## config.mk

```make
export PLATFORM = asap7
export DESIGN_NAME = fifo_uart_tx
export DESIGN_NICKNAME = d
export VERILOG_FILES = /design/src/rtl/fifo_uart_tx_pkg.sv /design/src/rtl/fifo_uart_tx_baud_gen.sv /design/src/rtl/fifo_uart_tx.sv
export SDC_FILE = /design/constraint.sdc
export NUM_CORES = 1
export LEC_CHECK = 0
export BUFFER_PORTS_ARGS = -buffer_cell BUFx3_ASAP7_75t_R
export CAP_MARGIN = 20
export CORE_UTILIZATION = 30
export CORNER = TC
export DETAILED_ROUTE_END_ITERATION = 16
export PLACE_DENSITY_LB_ADDON = 0.3
export REMOVE_ABC_BUFFERS = 1
export SLEW_MARGIN = 0
export SYNTH_ARGS = -nofsm -noshare
export SYNTH_HDL_FRONTEND = slang
export SYNTH_SLANG_ARGS = --single-unit
```

## constraint.sdc

```tcl
# times in ps, capacitances in fF
create_clock -name clk_i -period 440 [get_ports clk_i]
set_clock_uncertainty 10 [all_clocks]
set_input_delay 44 -clock clk_i [delete_from_list [all_inputs] [get_ports clk_i]]
set_output_delay 44 -clock clk_i [all_outputs]
set_load 5 [all_outputs]
```

## src/rtl/fifo_uart_tx_pkg.sv

```systemverilog
// ----------------------------------------------------------------------------
// fifo_uart_tx_pkg
// Shared definitions for the FIFO-fed UART transmitter.
//   state_e  : 3-bit frame sequencer state encoding
//   cntWidth : width of a counter that has to hold the values 0 .. n-1
// ----------------------------------------------------------------------------
package fifo_uart_tx_pkg;

    typedef enum logic [2:0] {
        IDLE  = 3'd0,
        LOAD  = 3'd1,
        START = 3'd2,
        DATA  = 3'd3,
        STOP  = 3'd4
    } state_e;

    // A counter running 0 .. n-1 needs $clog2(n) bits; a single-value
    // counter still needs one bit to exist at all.
    function automatic int cntWidth(input int n);
        return (n <= 2) ? 1 : $clog2(n);
    endfunction

endpackage

```

## src/rtl/fifo_uart_tx_baud_gen.sv

```systemverilog
// ----------------------------------------------------------------------------
// baud_gen
// Bit-period timer. While clear_i is high the counter is held at zero, so the
// first tick after clear_i drops arrives exactly CLKS_PER_BIT cycles later.
// Ports:
//   clk_i   : clock, rising edge
//   rst_i   : asynchronous active-high reset
//   clear_i : hold the counter at zero and suppress the tick
//   tick_o  : one-cycle pulse in the last cycle of each bit period
// ----------------------------------------------------------------------------
module baud_gen
    import fifo_uart_tx_pkg::*;
#(
    parameter int CLKS_PER_BIT = 16
) (
    input  logic clk_i,
    input  logic rst_i,
    input  logic clear_i,
    output logic tick_o
);

    localparam int CW = cntWidth(CLKS_PER_BIT);
    localparam logic [CW-1:0] CNT_MAX = CW'(CLKS_PER_BIT - 1);

    logic [CW-1:0] cnt_q;

    // Free-running modulo-CLKS_PER_BIT counter, restarted by clear_i.
    always_ff @(posedge clk_i or posedge rst_i) begin
        if (rst_i) begin
            cnt_q <= '0;
        end else if (clear_i) begin
            cnt_q <= '0;
        end else if (cnt_q == CNT_MAX) begin
            cnt_q <= '0;
        end else begin
            cnt_q <= cnt_q + 1'b1;
        end
    end

    assign tick_o = !clear_i && (cnt_q == CNT_MAX);

endmodule

```

## src/rtl/fifo_uart_tx.sv

```systemverilog
// ----------------------------------------------------------------------------
// fifo_uart_tx
// Pulls words from a show-ahead FIFO and sends each one as an 8N1-style frame
// (start bit, WIDTH data bits LSB first, stop bit) on an idle-high line.
// Ports:
//   clk_i       : clock, rising edge
//   rst_i       : asynchronous active-high reset
//   fifo_data_i : FIFO head word, valid whenever fifo_size_i is nonzero
//   fifo_size_i : FIFO fill level
//   fifo_get_o  : one-cycle pop strobe (asserted during LOAD)
//   enable_i    : allows new frames to start; never aborts a running frame
//   tx_o        : serial output
//   busy_o      : high whenever a frame is in progress (any state but IDLE)
//   done_o      : one-cycle pulse in the last cycle of the stop bit
// ----------------------------------------------------------------------------
module fifo_uart_tx
    import fifo_uart_tx_pkg::*;
#(
    parameter int WIDTH        = 8,
    parameter int DEPTH        = 7,
    parameter int CLKS_PER_BIT = 16
) (
    input  logic             clk_i,
    input  logic             rst_i,
    input  logic [WIDTH-1:0] fifo_data_i,
    input  logic [DEPTH-1:0] fifo_size_i,
    output logic             fifo_get_o,
    input  logic             enable_i,
    output logic             tx_o,
    output logic             busy_o,
    output logic             done_o
);

    localparam int IW = $clog2(WIDTH + 1);
    localparam logic [IW-1:0] LAST_BIT = IW'(WIDTH - 1);

    state_e           state_q;
    logic [WIDTH-1:0] shreg_q;
    logic [WIDTH-1:0] shreg_d;
    logic [IW-1:0]    bitIdx_q;
    logic             armed_q;
    logic             get_q;
    logic             tx_q;
    logic             busy_q;
    logic             tick;
    logic             baudClear;
    logic             canStart;

    // The bit timer only runs while a bit is actually on the line.
    assign baudClear = (state_q == IDLE) || (state_q == LOAD);

    baud_gen #(
        .CLKS_PER_BIT(CLKS_PER_BIT)
    ) u_baud (
        .clk_i   (clk_i),
        .rst_i   (rst_i),
        .clear_i (baudClear),
        .tick_o  (tick)
    );

    // armed_q keeps the first LOAD after reset release off the first edge.
    assign canStart = armed_q && enable_i && (fifo_size_i != '0);
    assign shreg_d  = shreg_q >> 1;

    // Frame sequencer. tx/get/busy are registered alongside the state so that
    // they change exactly when the state does and never follow an input
    // combinationally.
    always_ff @(posedge clk_i or posedge rst_i) begin
        if (rst_i) begin
            state_q  <= IDLE;
            shreg_q  <= '0;
            bitIdx_q <= '0;
            armed_q  <= 1'b0;
            get_q    <= 1'b0;
            tx_q     <= 1'b1;
            busy_q   <= 1'b0;
        end else begin
            armed_q <= 1'b1;
            case (state_q)
                IDLE: begin
                    if (canStart) begin
                        state_q <= LOAD;
                        get_q   <= 1'b1;
                        busy_q  <= 1'b1;
                    end
                end
                LOAD: begin
                    // The FIFO pops on this same edge; the head is captured
                    // first, so later FIFO writes cannot disturb the frame.
                    shreg_q  <= fifo_data_i;
                    bitIdx_q <= '0;
                    get_q    <= 1'b0;
                    tx_q     <= 1'b0;
                    state_q  <= START;
                end
                START: begin
                    if (tick) begin
                        tx_q    <= shreg_q[0];
                        state_q <= DATA;
                    end
                end
                DATA: begin
                    if (tick) begin
                        if (bitIdx_q == LAST_BIT) begin
                            tx_q    <= 1'b1;
                            state_q <= STOP;
                        end else begin
                            shreg_q  <= shreg_d;
                            tx_q     <= shreg_d[0];
                            bitIdx_q <= bitIdx_q + 1'b1;
                        end
                    end
                end
                STOP: begin
                    if (tick) begin
                        if (canStart) begin
                            state_q <= LOAD;
                            get_q   <= 1'b1;
                        end else begin
                            state_q <= IDLE;
                            busy_q  <= 1'b0;
                        end
                    end
                end
                default: begin
                    state_q <= IDLE;
                    get_q   <= 1'b0;
                    tx_q    <= 1'b1;
                    busy_q  <= 1'b0;
                end
            endcase
        end
    end

    assign fifo_get_o = get_q;
    assign tx_o       = tx_q;
    assign busy_o     = busy_q;
    assign done_o     = (state_q == STOP) && tick;

endmodule

```

======== Word level (Yosys, flattened, before mapping) ========
Cells that the tools add are included.
word-level totals
  flip-flop bits (word level) ............. 23
  word-level logic and storage cells ...... 69
cells by class
  $add $sub $neg .......................... 2
  equality and inequality tests ........... 13
  multiplexer cells ....................... 26
  bitwise gates (word level) .............. 3
  reduce and logical (&&, ||, !) cells .... 17
operators with widths
  cell                                                                    number
  4-bit 2-to-1 mux                                                        4
  8-bit 2-to-1 mux                                                        2
  8-bit one-hot mux with 2 select lines                                   1
  3-bit 2-to-1 mux                                                        5
  3-bit one-hot mux with 5 select lines                                   1
  2-bit inequality test (second input constant)                           7
  1-bit 2-to-1 mux                                                        9
  4-bit by 1-bit adder with 4-bit output (second input constant)          2
  4-bit one-hot mux with 2 select lines                                   1
  7-bit nonzero test                                                      1
  3-bit by 2-bit equality test with 1-bit output (second input constant)  2
  1-bit one-hot mux with 3 select lines                                   2
  3-bit AND reduction                                                     2
  5-bit AND reduction                                                     1
  4-bit by 3-bit equality test with 1-bit output (second input constant)  1
  4-bit equality test (second input constant)                             1
  1-bit logical AND                                                       4
  1-bit one-hot mux with 4 select lines                                   1
  4-bit AND reduction                                                     1
  2-bit OR reduction                                                      2
  3-bit by 1-bit equality test with 1-bit output (second input constant)  1
  3-bit equality test (second input constant)                             1
  3-bit zero test                                                         1
  1-bit inverter                                                          3
  5 further kinds                                                         5

======== Longest topological paths before layout ========
Gate-level depths: netlist of run 1.
  depth in word-level cells ............... 6
  depth in mapped cells ................... 6
  depth with buffers taken out ............ 4

======== Hierarchy ========
Synthesis of run 1 repeated with hierarchy kept, for this count alone.
second synthesis, totals
  cells, all modules ...................... 149
  area, all modules ....................... 20.616 sq um
by module, submodules not included
  module        times used  cells an instance  area each (sq um)  seq. area each (sq um)
  fifo_uart_tx  1           132                17.890             7.203
  baud_gen      1           17                 2.726              1.516

======== Worst setup path before layout of run 1 ========
Ideal clock, no wire load.
  kind .................................... register to register
  start point ............................. register u_baud.cnt_q[0]
  end point ............................... register bitIdx_q[1]
  setup time .............................. 27.9 ps
  data arrival time ....................... 245.4 ps
  setup slack ............................. 156.8 ps
  cell stages (with the launch flop) ...... 7
  path buffers ............................ 2
  period minus slack after synthesis ...... 283.2 ps
  path through ............................ DFFASRHQNx1 OR4x1 BUFx6f AO21x2 BUFx6f OR5x1 OAI21x1
on the way
  longest elaborated chain between the ends .. 4
RTL lines
  item                                    RTL line                     source
  from (decl)                             fifo_uart_tx_baud_gen.sv:25  logic [CW-1:0] cnt_q;
  from (signal assigned)                  fifo_uart_tx_baud_gen.sv:36  cnt_q <= cnt_q + 1'b1;
  4-bit equality test                     fifo_uart_tx_baud_gen.sv:40  assign tick_o = !clear_i && (cnt_q == CNT_MAX);
  1-bit logical AND                       fifo_uart_tx_baud_gen.sv:40
  2-bit inequality test (no source line)  n/a
  3-bit AND reduction (no source line)    n/a
  to (signal assigned)                    fifo_uart_tx.sv:110          bitIdx_q <= bitIdx_q + 1'b1;
  to (decl)                               fifo_uart_tx.sv:40           logic [IW-1:0] bitIdx_q;
No other way between the ends.
A chain may end at the register's enable or synchronous reset.

======== Final worst setup path of run 1 ========
  start point ............................. register state_q[0]
  end point ............................... register bitIdx_q[1]
on the way
  longest elaborated chain between the ends .. 6
RTL lines
  item                                                                                      RTL line                                source
  from (decl)                                                                               fifo_uart_tx.sv:37                      state_e state_q;
  from (signal assigned)                                                                    fifo_uart_tx.sv:70                      state_q <= IDLE;
  from (signal assigned)                                                                    fifo_uart_tx.sv:82                      state_q <= LOAD;
  from (signal assigned)                                                                    fifo_uart_tx.sv:94                      state_q <= START;
  3-bit by 1-bit equality test with 1-bit output / 3-bit zero test (equally long branches)  fifo_uart_tx.sv:50, fifo_uart_tx.sv:79
  1-bit logical OR                                                                          fifo_uart_tx.sv:50                      assign baudClear = (state_q == IDLE) || (state_q == LOAD);
  1-bit zero test                                                                           fifo_uart_tx_baud_gen.sv:40
  1-bit logical AND                                                                         fifo_uart_tx_baud_gen.sv:40
  2-bit inequality test (no source line)                                                    n/a
  3-bit AND reduction (no source line)                                                      n/a
Several ways; a longest one is shown, not always the timed one.

==> results_dict.tcl, run 1 <==
set metrics [dict create \
    crit_fanout 14 \
    routabilityCongestion 0.5040 \
    fin_setup_tns_ps 0 \
    cts_buffers 3 \
    overflow 0 \
    yosysUniqueCellTypes 30 \
    powerDensity_nw_per_um2 11410 \
    dr_total_vias 1465 \
    dieWidth_um 10.44 \
    path_class "reg2reg" \
    endpoint_kind "flip-flop" \
    cts_resized 0 \
    m3_length_um 192 \
    final_cells 244 \
    wl_m4_um 29 \
    nets 203 \
    area_growth_pct 19.67 \
    syn-cell-area_um2 21.35 \
    dpl.hpwl_um 281.8 \
    critical_path_required_ps 463 \
    min_period_ps 337.3 \
    cts_tree "done" \
    nFillCells 332 \
    diodes 0 \
    synth_area_leaders "DFFASRHQNx1 (41%), AO31x2 (7.7%), OR4x1 (5.7%)" \
    initial_utilization_pct 31.48 \
    place_ws_ps 106.1 \
    status "finished, final reports clean" \
    io_buffers 21 \
    period_share_pct 76.67 \
    yosysSeqAreaShare_pct 40.85 \
    syn_inst 144 \
    fp.dieH_um 10.44 \
    ant_nets 0 \
    cts_root_buf "BUFx2" \
    grt_pass1_wl_um 636 \
    ys.flop_type "DFFASRHQNx1" \
    gr-usage-all-layers_pct 4.477 \
    path_clk_slew_ps 39 \
    h-tree-depth 1 \
    async_flop_share_pct 100.0 \
    p_leak_nw 17.31 \
    max_freq_mhz 2964 \
    ios 22 \
    ys_top_cells_by_count "DFFASRHQNx1 (23), INVx1 (19), OR4x1 (12)" \
    setup_viol_count_final 0 \
    core_um2 67.80 \
    wl_um 386 \
    synth.largest_area_cell "DFFASRHQNx1" \
    syn_avg_cell_area_um2 0.1482 \
    report.power.total_mw 0.2916 \
    rsz0062_at_grt "no" \
    vias_per_cell 6.004 \
    drt_pass1_iterations 3 \
    yosysMostFrequentCell "DFFASRHQNx1" \
    drt_first_iter_violations 28 \
    grt_pass1_vias 1399 \
    ir_drop_mv 2.040 \
    hp-class "in2async" \
    wl_per_cell_um 1.582 \
    cts_max_path_buffers 2 \
    cts_sinks 23 \
    drive_above_1_share_pct 35.33 \
    hold_viol_final 0 \
    worst_slew_pin_slew_ps 144.1 \
    drc 0 \
    slew_violations 0 \
    cp.arrival_ps 361 \
    ys.warnings.count 1 \
    wl_m2_um 151 \
    yosys.area.top_type_share_pct 40.85 \
    maxSlewHeadroom_pct 54.97 \
    ys_seq_elements 23 \
    critPathLaunchType "flip-flop" \
    placedCellCount 239 \
    dieArea_um2 108.9 \
    max_cap_violations 0 \
    insertion_delay_ps 49 \
    grt_max_degree 24 \
    core.rowCount 30 \
    setup_slack_ps 102.7 \
]
## per-layer routing
layer / global-route usage, % / share of wire (%) / up-vias
M1: - / - / 581
M2: 10.23 / 39 / 807
M3: 8.665 / 50 / 61
M4: 1.700 / 7.5 / 16
M5: 1.230 / 3.1 / 0
M6: 0 / 0 / 0
M7: 0 / 0 / -
## worst paths after layout
check	start	slack, ps	cells past startpoint	to
setup / recovery	state_q[0]	103	4	bitIdx_q[1]
hold / removal	rst_i	4	3	shreg_q[3]
setup reg to reg	state_q[0]	103	4	bitIdx_q[1]
hold reg to reg	shreg_q[1]	46	1	shreg_q[1]
max in group asynchronous	rst_i	373	3	tx_o
min in group clk_i	fifo_data_i[7]	17	3	shreg_q[7]
## sequential cells by signal, indices dropped and copies added (netlist names)
name          flops
armed_q           1
bitIdx_q          4
busy_o            1
fifo_get_o        1
shreg_q           8
state_q           3
tx_o              1
u_baud.cnt_q      4
## layout make-up
type / instances / area (um^2) / area share, %
clock buffer: 4 / 0.2916 / 1.142
sequential: 23 / 8.719 / 34.13
tap: 60 / 1.750 / 6.849
inverter: 20 / 0.8894 / 3.482
tie: 24 / 1.050 / 4.110
timing repair buffer: 25 / 2.172 / 8.505
multi-input combinational: 88 / 10.67 / 41.78
## timing repair
action	in CTS	in global routing
setup buffers	0	0
hold endpoints to repair	1	0
endpoints found under the setup margin	0	0
hold buffers	1	0
## critical path, cell delays in order, from the launching register on
cell	delay, ps
DFFASRHQNx1	106
INVx1	82
NAND2x1	52
OR5x1	59
OAI21x1	11
## power breakdown
| group | switching (mW) | internal (mW) | total, mW |
|---|---|---|---|
| combinational | 0.0654 | 0.0784 | 0.144 |
| clock | 0.0186 | 0.00931 | 0.0279 |
| sequential | 0.0255 | 0.0943 | 0.120 |
## cell families (layout without fill, tap and decap cells)
logic type	count (synthesis)	after routing	synth area share, %
AO/OA/AOI/OAI	49	49	32.04
AND/OR/NAND/NOR	38	38	17.21
buffers and inverters	32	49	8.948
flip-flops	23	23	40.85
other	1	24	0.2049
XOR/XNOR	1	1	0.7514
## through the flow
| stage | util (%) | instance area, um^2 | hold WS [ps] |
|---|---|---|---|
| final | 37.68 | 25.54 | 3.576 |
| after global routing | 37.68 | 25.54 | 5.862 |
| after CTS | 37.68 | 25.54 | 5.365 |
| after detailed placement | 37.14 | 25.18 | 47.81 |
| after global placement | 37.14 | 25.18 | 48.60 |
| after floorplan | - | 21.33 | 44.74 |
## cell usage in the layout, fill, tap and decap left out, types with 6 or more instances in the layout
master,instances
TIEHIx1,24
AO221x2,6
DFFASRHQNx1,23
INVx1,19
AND3x1,6
OR4x1,12
AO31x2,7
BUFx3,24
OA21x2,10
Note: power is estimated with default switching activity, not from simulation.
==> inputs of run 2 (changes only) <==
Settings changed: ABC_AREA set to 1.
Clock period 440 ps to 340 ps, I/O delays scaled along.
==> run 2 against run 1 <==
Clock-buffer cell count is the same. Largest power group unchanged. Critical endpoint is now done_o. Sequential power is 37% higher. Flip-flop and latch count unchanged. Via count is 0.34% higher. Die area increased by 6.1%. Worst setup slack worse by 55 ps.
==> results_dict.tcl, run 2 <==
set metrics [dict create \
    maxSlewHeadroom_pct 72.60 \
    core.rowCount 32 \
    ys.warnings.count 1 \
    placedCellCount 271 \
    hold_viol_final 0 \
    cts_hold_buf 3 \
    hp-class "in2reg" \
    min_period_ps 292.6 \
    powerDensity_nw_per_um2 18020 \
    worst_path_max_delay_cell "DFFASRHQNx1" \
    syn-cell-area_um2 22.96 \
    place_ws_ps 54.77 \
    hp-start "fifo_data_i[0]" \
    final_common_cell "BUFx3" \
    dieArea_um2 115.5 \
    r2r_start "state_q[2]" \
    setup_viol_count_final 0 \
    cts_root_buf "BUFx2" \
    ys.flop_type "DFFASRHQNx1" \
    area_growth_pct 21.27 \
    endpoint_kind "output pin" \
    grt_max_degree 15 \
    startpoint "state_q[2]" \
    dieWidth_um 10.75 \
    overflow 0 \
    ir_drop_mv 3.731 \
    drive_above_1_share_pct 23.83 \
    diodes 0 \
    wl_um 361 \
    cts_sinks 23 \
    yosysUniqueCellTypes 26 \
    ios 22 \
    ys_seq_elements 23 \
    path_class "reg2out" \
    top_regs "shreg_q (8), bitIdx_q (4), u_baud.cnt_q (4)" \
    cts_setup_buffers 0 \
    gr-usage-all-layers_pct 4.244 \
    insertion_delay_ps 50 \
    yosysMostFrequentCell "INVx1" \
    yosys.area.top_type_share_pct 37.97 \
    initial_utilization_pct 30.57 \
    drc 0 \
    dpl.hpwl_um 295.2 \
    io_buffers 21 \
    p_leak_nw 18.49 \
    cts_tree "done" \
    routabilityCongestion 0.5494 \
    cts_resized 0 \
    wl_per_cell_um 1.299 \
    critPathMaxStageDelay_ps 96 \
    crit_fanout 5 \
    vias_per_cell 5.288 \
    cts_buffers 3 \
    max_cap_violations 0 \
    drt_first_iter_violations 31 \
    syn_inst 163 \
    fin_setup_tns_ps 0 \
    critical_path_required_ps 296 \
    nets 233 \
    path_clk_slew_ps 38 \
    max_freq_mhz 3418 \
    cts_max_path_buffers 2 \
    final_cells 278 \
    critPathLaunchType "flip-flop" \
    synth.largest_area_cell "DFFASRHQNx1" \
    setup_slack_ps 47.42 \
    path_buf_inv 2 \
    cp.arrival_ps 249 \
    ant_nets 0 \
    largest-register "shreg_q" \
    drt_pass1_iterations 3 \
    syn_avg_cell_area_um2 0.1409 \
    status "finished, final reports clean" \
    dr_total_vias 1470 \
    largest_reg_flops 8 \
    rsz0062_at_grt "no" \
    ys_top_cells_by_count "INVx1 (24), DFFASRHQNx1 (23), OAI21x1 (23)" \
    async_flop_share_pct 100.0 \
    core_um2 75.12 \
    yosysSeqAreaShare_pct 37.97 \
    layout_common_cells "BUFx3 (27), INVx1 (24), TIEHIx1 (24)" \
    worst_slew_pin_slew_ps 87.67 \
    worst_hold_slack_ps 7.419 \
    synth_area_leaders "DFFASRHQNx1 (38%), OAI21x1 (12%), NAND3x1 (9.1%)" \
    fp.dieH_um 10.75 \
    h-tree-depth 1 \
    grt_pass1_vias 1399 \
    crit_chain "INVx4 > NAND3x1 > NOR2x1 > BUFx3" \
    critPathTopFamily "flip-flops" \
    slew_violations 0 \
    grt_pass1_wl_um 612 \
    period_share_pct 86.05 \
]
-- run 2: changes by cell type in the layout (fill, tap and decap cells not counted), sizes merged, moves of 4 or more --
cell   delta
OAI21    +18
NAND2    +17
NOR2     +14
NAND3    +13
OR4      -11
AOI21     +9
AO221     -7
AO31      -7
OA21      -7
INV       +6
AO32      -5
BUF       +5
AO21      -4
-- run 2: final timing paths --
path	slack, ps	cells after the start	endpoint
setup reg to reg	53	8	shreg_q[4]
hold reg to reg	45	1	shreg_q[1]
setup / recovery	47	4	done_o
max in group asynchronous	210	5	tx_o
min in group asynchronous	16	4	u_baud.cnt_q[0]
hold / removal	7	5	shreg_q[0]
-- run 2: area by class of cell --
type | instances | area, um^2
well taps | 64 | 1.866
multi-input cells | 107 | 12.00
clock buffers | 4 | 0.4228
flip-flops and latches | 23 | 8.719
tie cells | 24 | 1.050
repair buffers | 30 | 2.581
inverters | 26 | 1.210
fillers | 410 | 47.27
-- run 2: cell families after synthesis --
family / after synthesis / share of synthesized area (%)
DFF: 23 / 37.97
buffers and inverters: 32 / 9.587
AOI/OAI and AO/OA: 40 / 20.25
xor gates and xnor gates: 1 / 0.6984
other: 1 / 0.1905
and+or+nand+nor: 66 / 31.30
-- run 2: per-stage QoR --
stage	util, %	power [mW]	instance area, um^2
2_1_floorplan	-	0.4124	22.98
3_3_place_gp	36.22	0.4596	27.21
3_5_place_dp	36.22	0.4607	27.21
4_1_cts	37.07	0.5065	27.85
5_1_grt	37.07	0.5240	27.85
6_report	37.07	0.5017	27.85
-- run 2: power by group --
part           total [mW]  switching, mW  internal (mW)
logic               0.290          0.174          0.117
clock network      0.0465         0.0250         0.0215
registers           0.165         0.0382          0.127
-- run 2: routing by layer --
metal	vias up	global-route usage [%]	wire, um
M4	20	1.506	29
M2	803	9.625	147
M7	-	0	0
M3	51	8.143	171
M6	0	0	0
M1	596	-	-
M5	0	1.528	13
-- run 2: worst reg2reg max path, delay by kind of cell, from the launching register on --
kind            cells  stage delay (ps)
compound gates      2               22
buf+inv             2               62
flops               1               96
simple gates        4               79
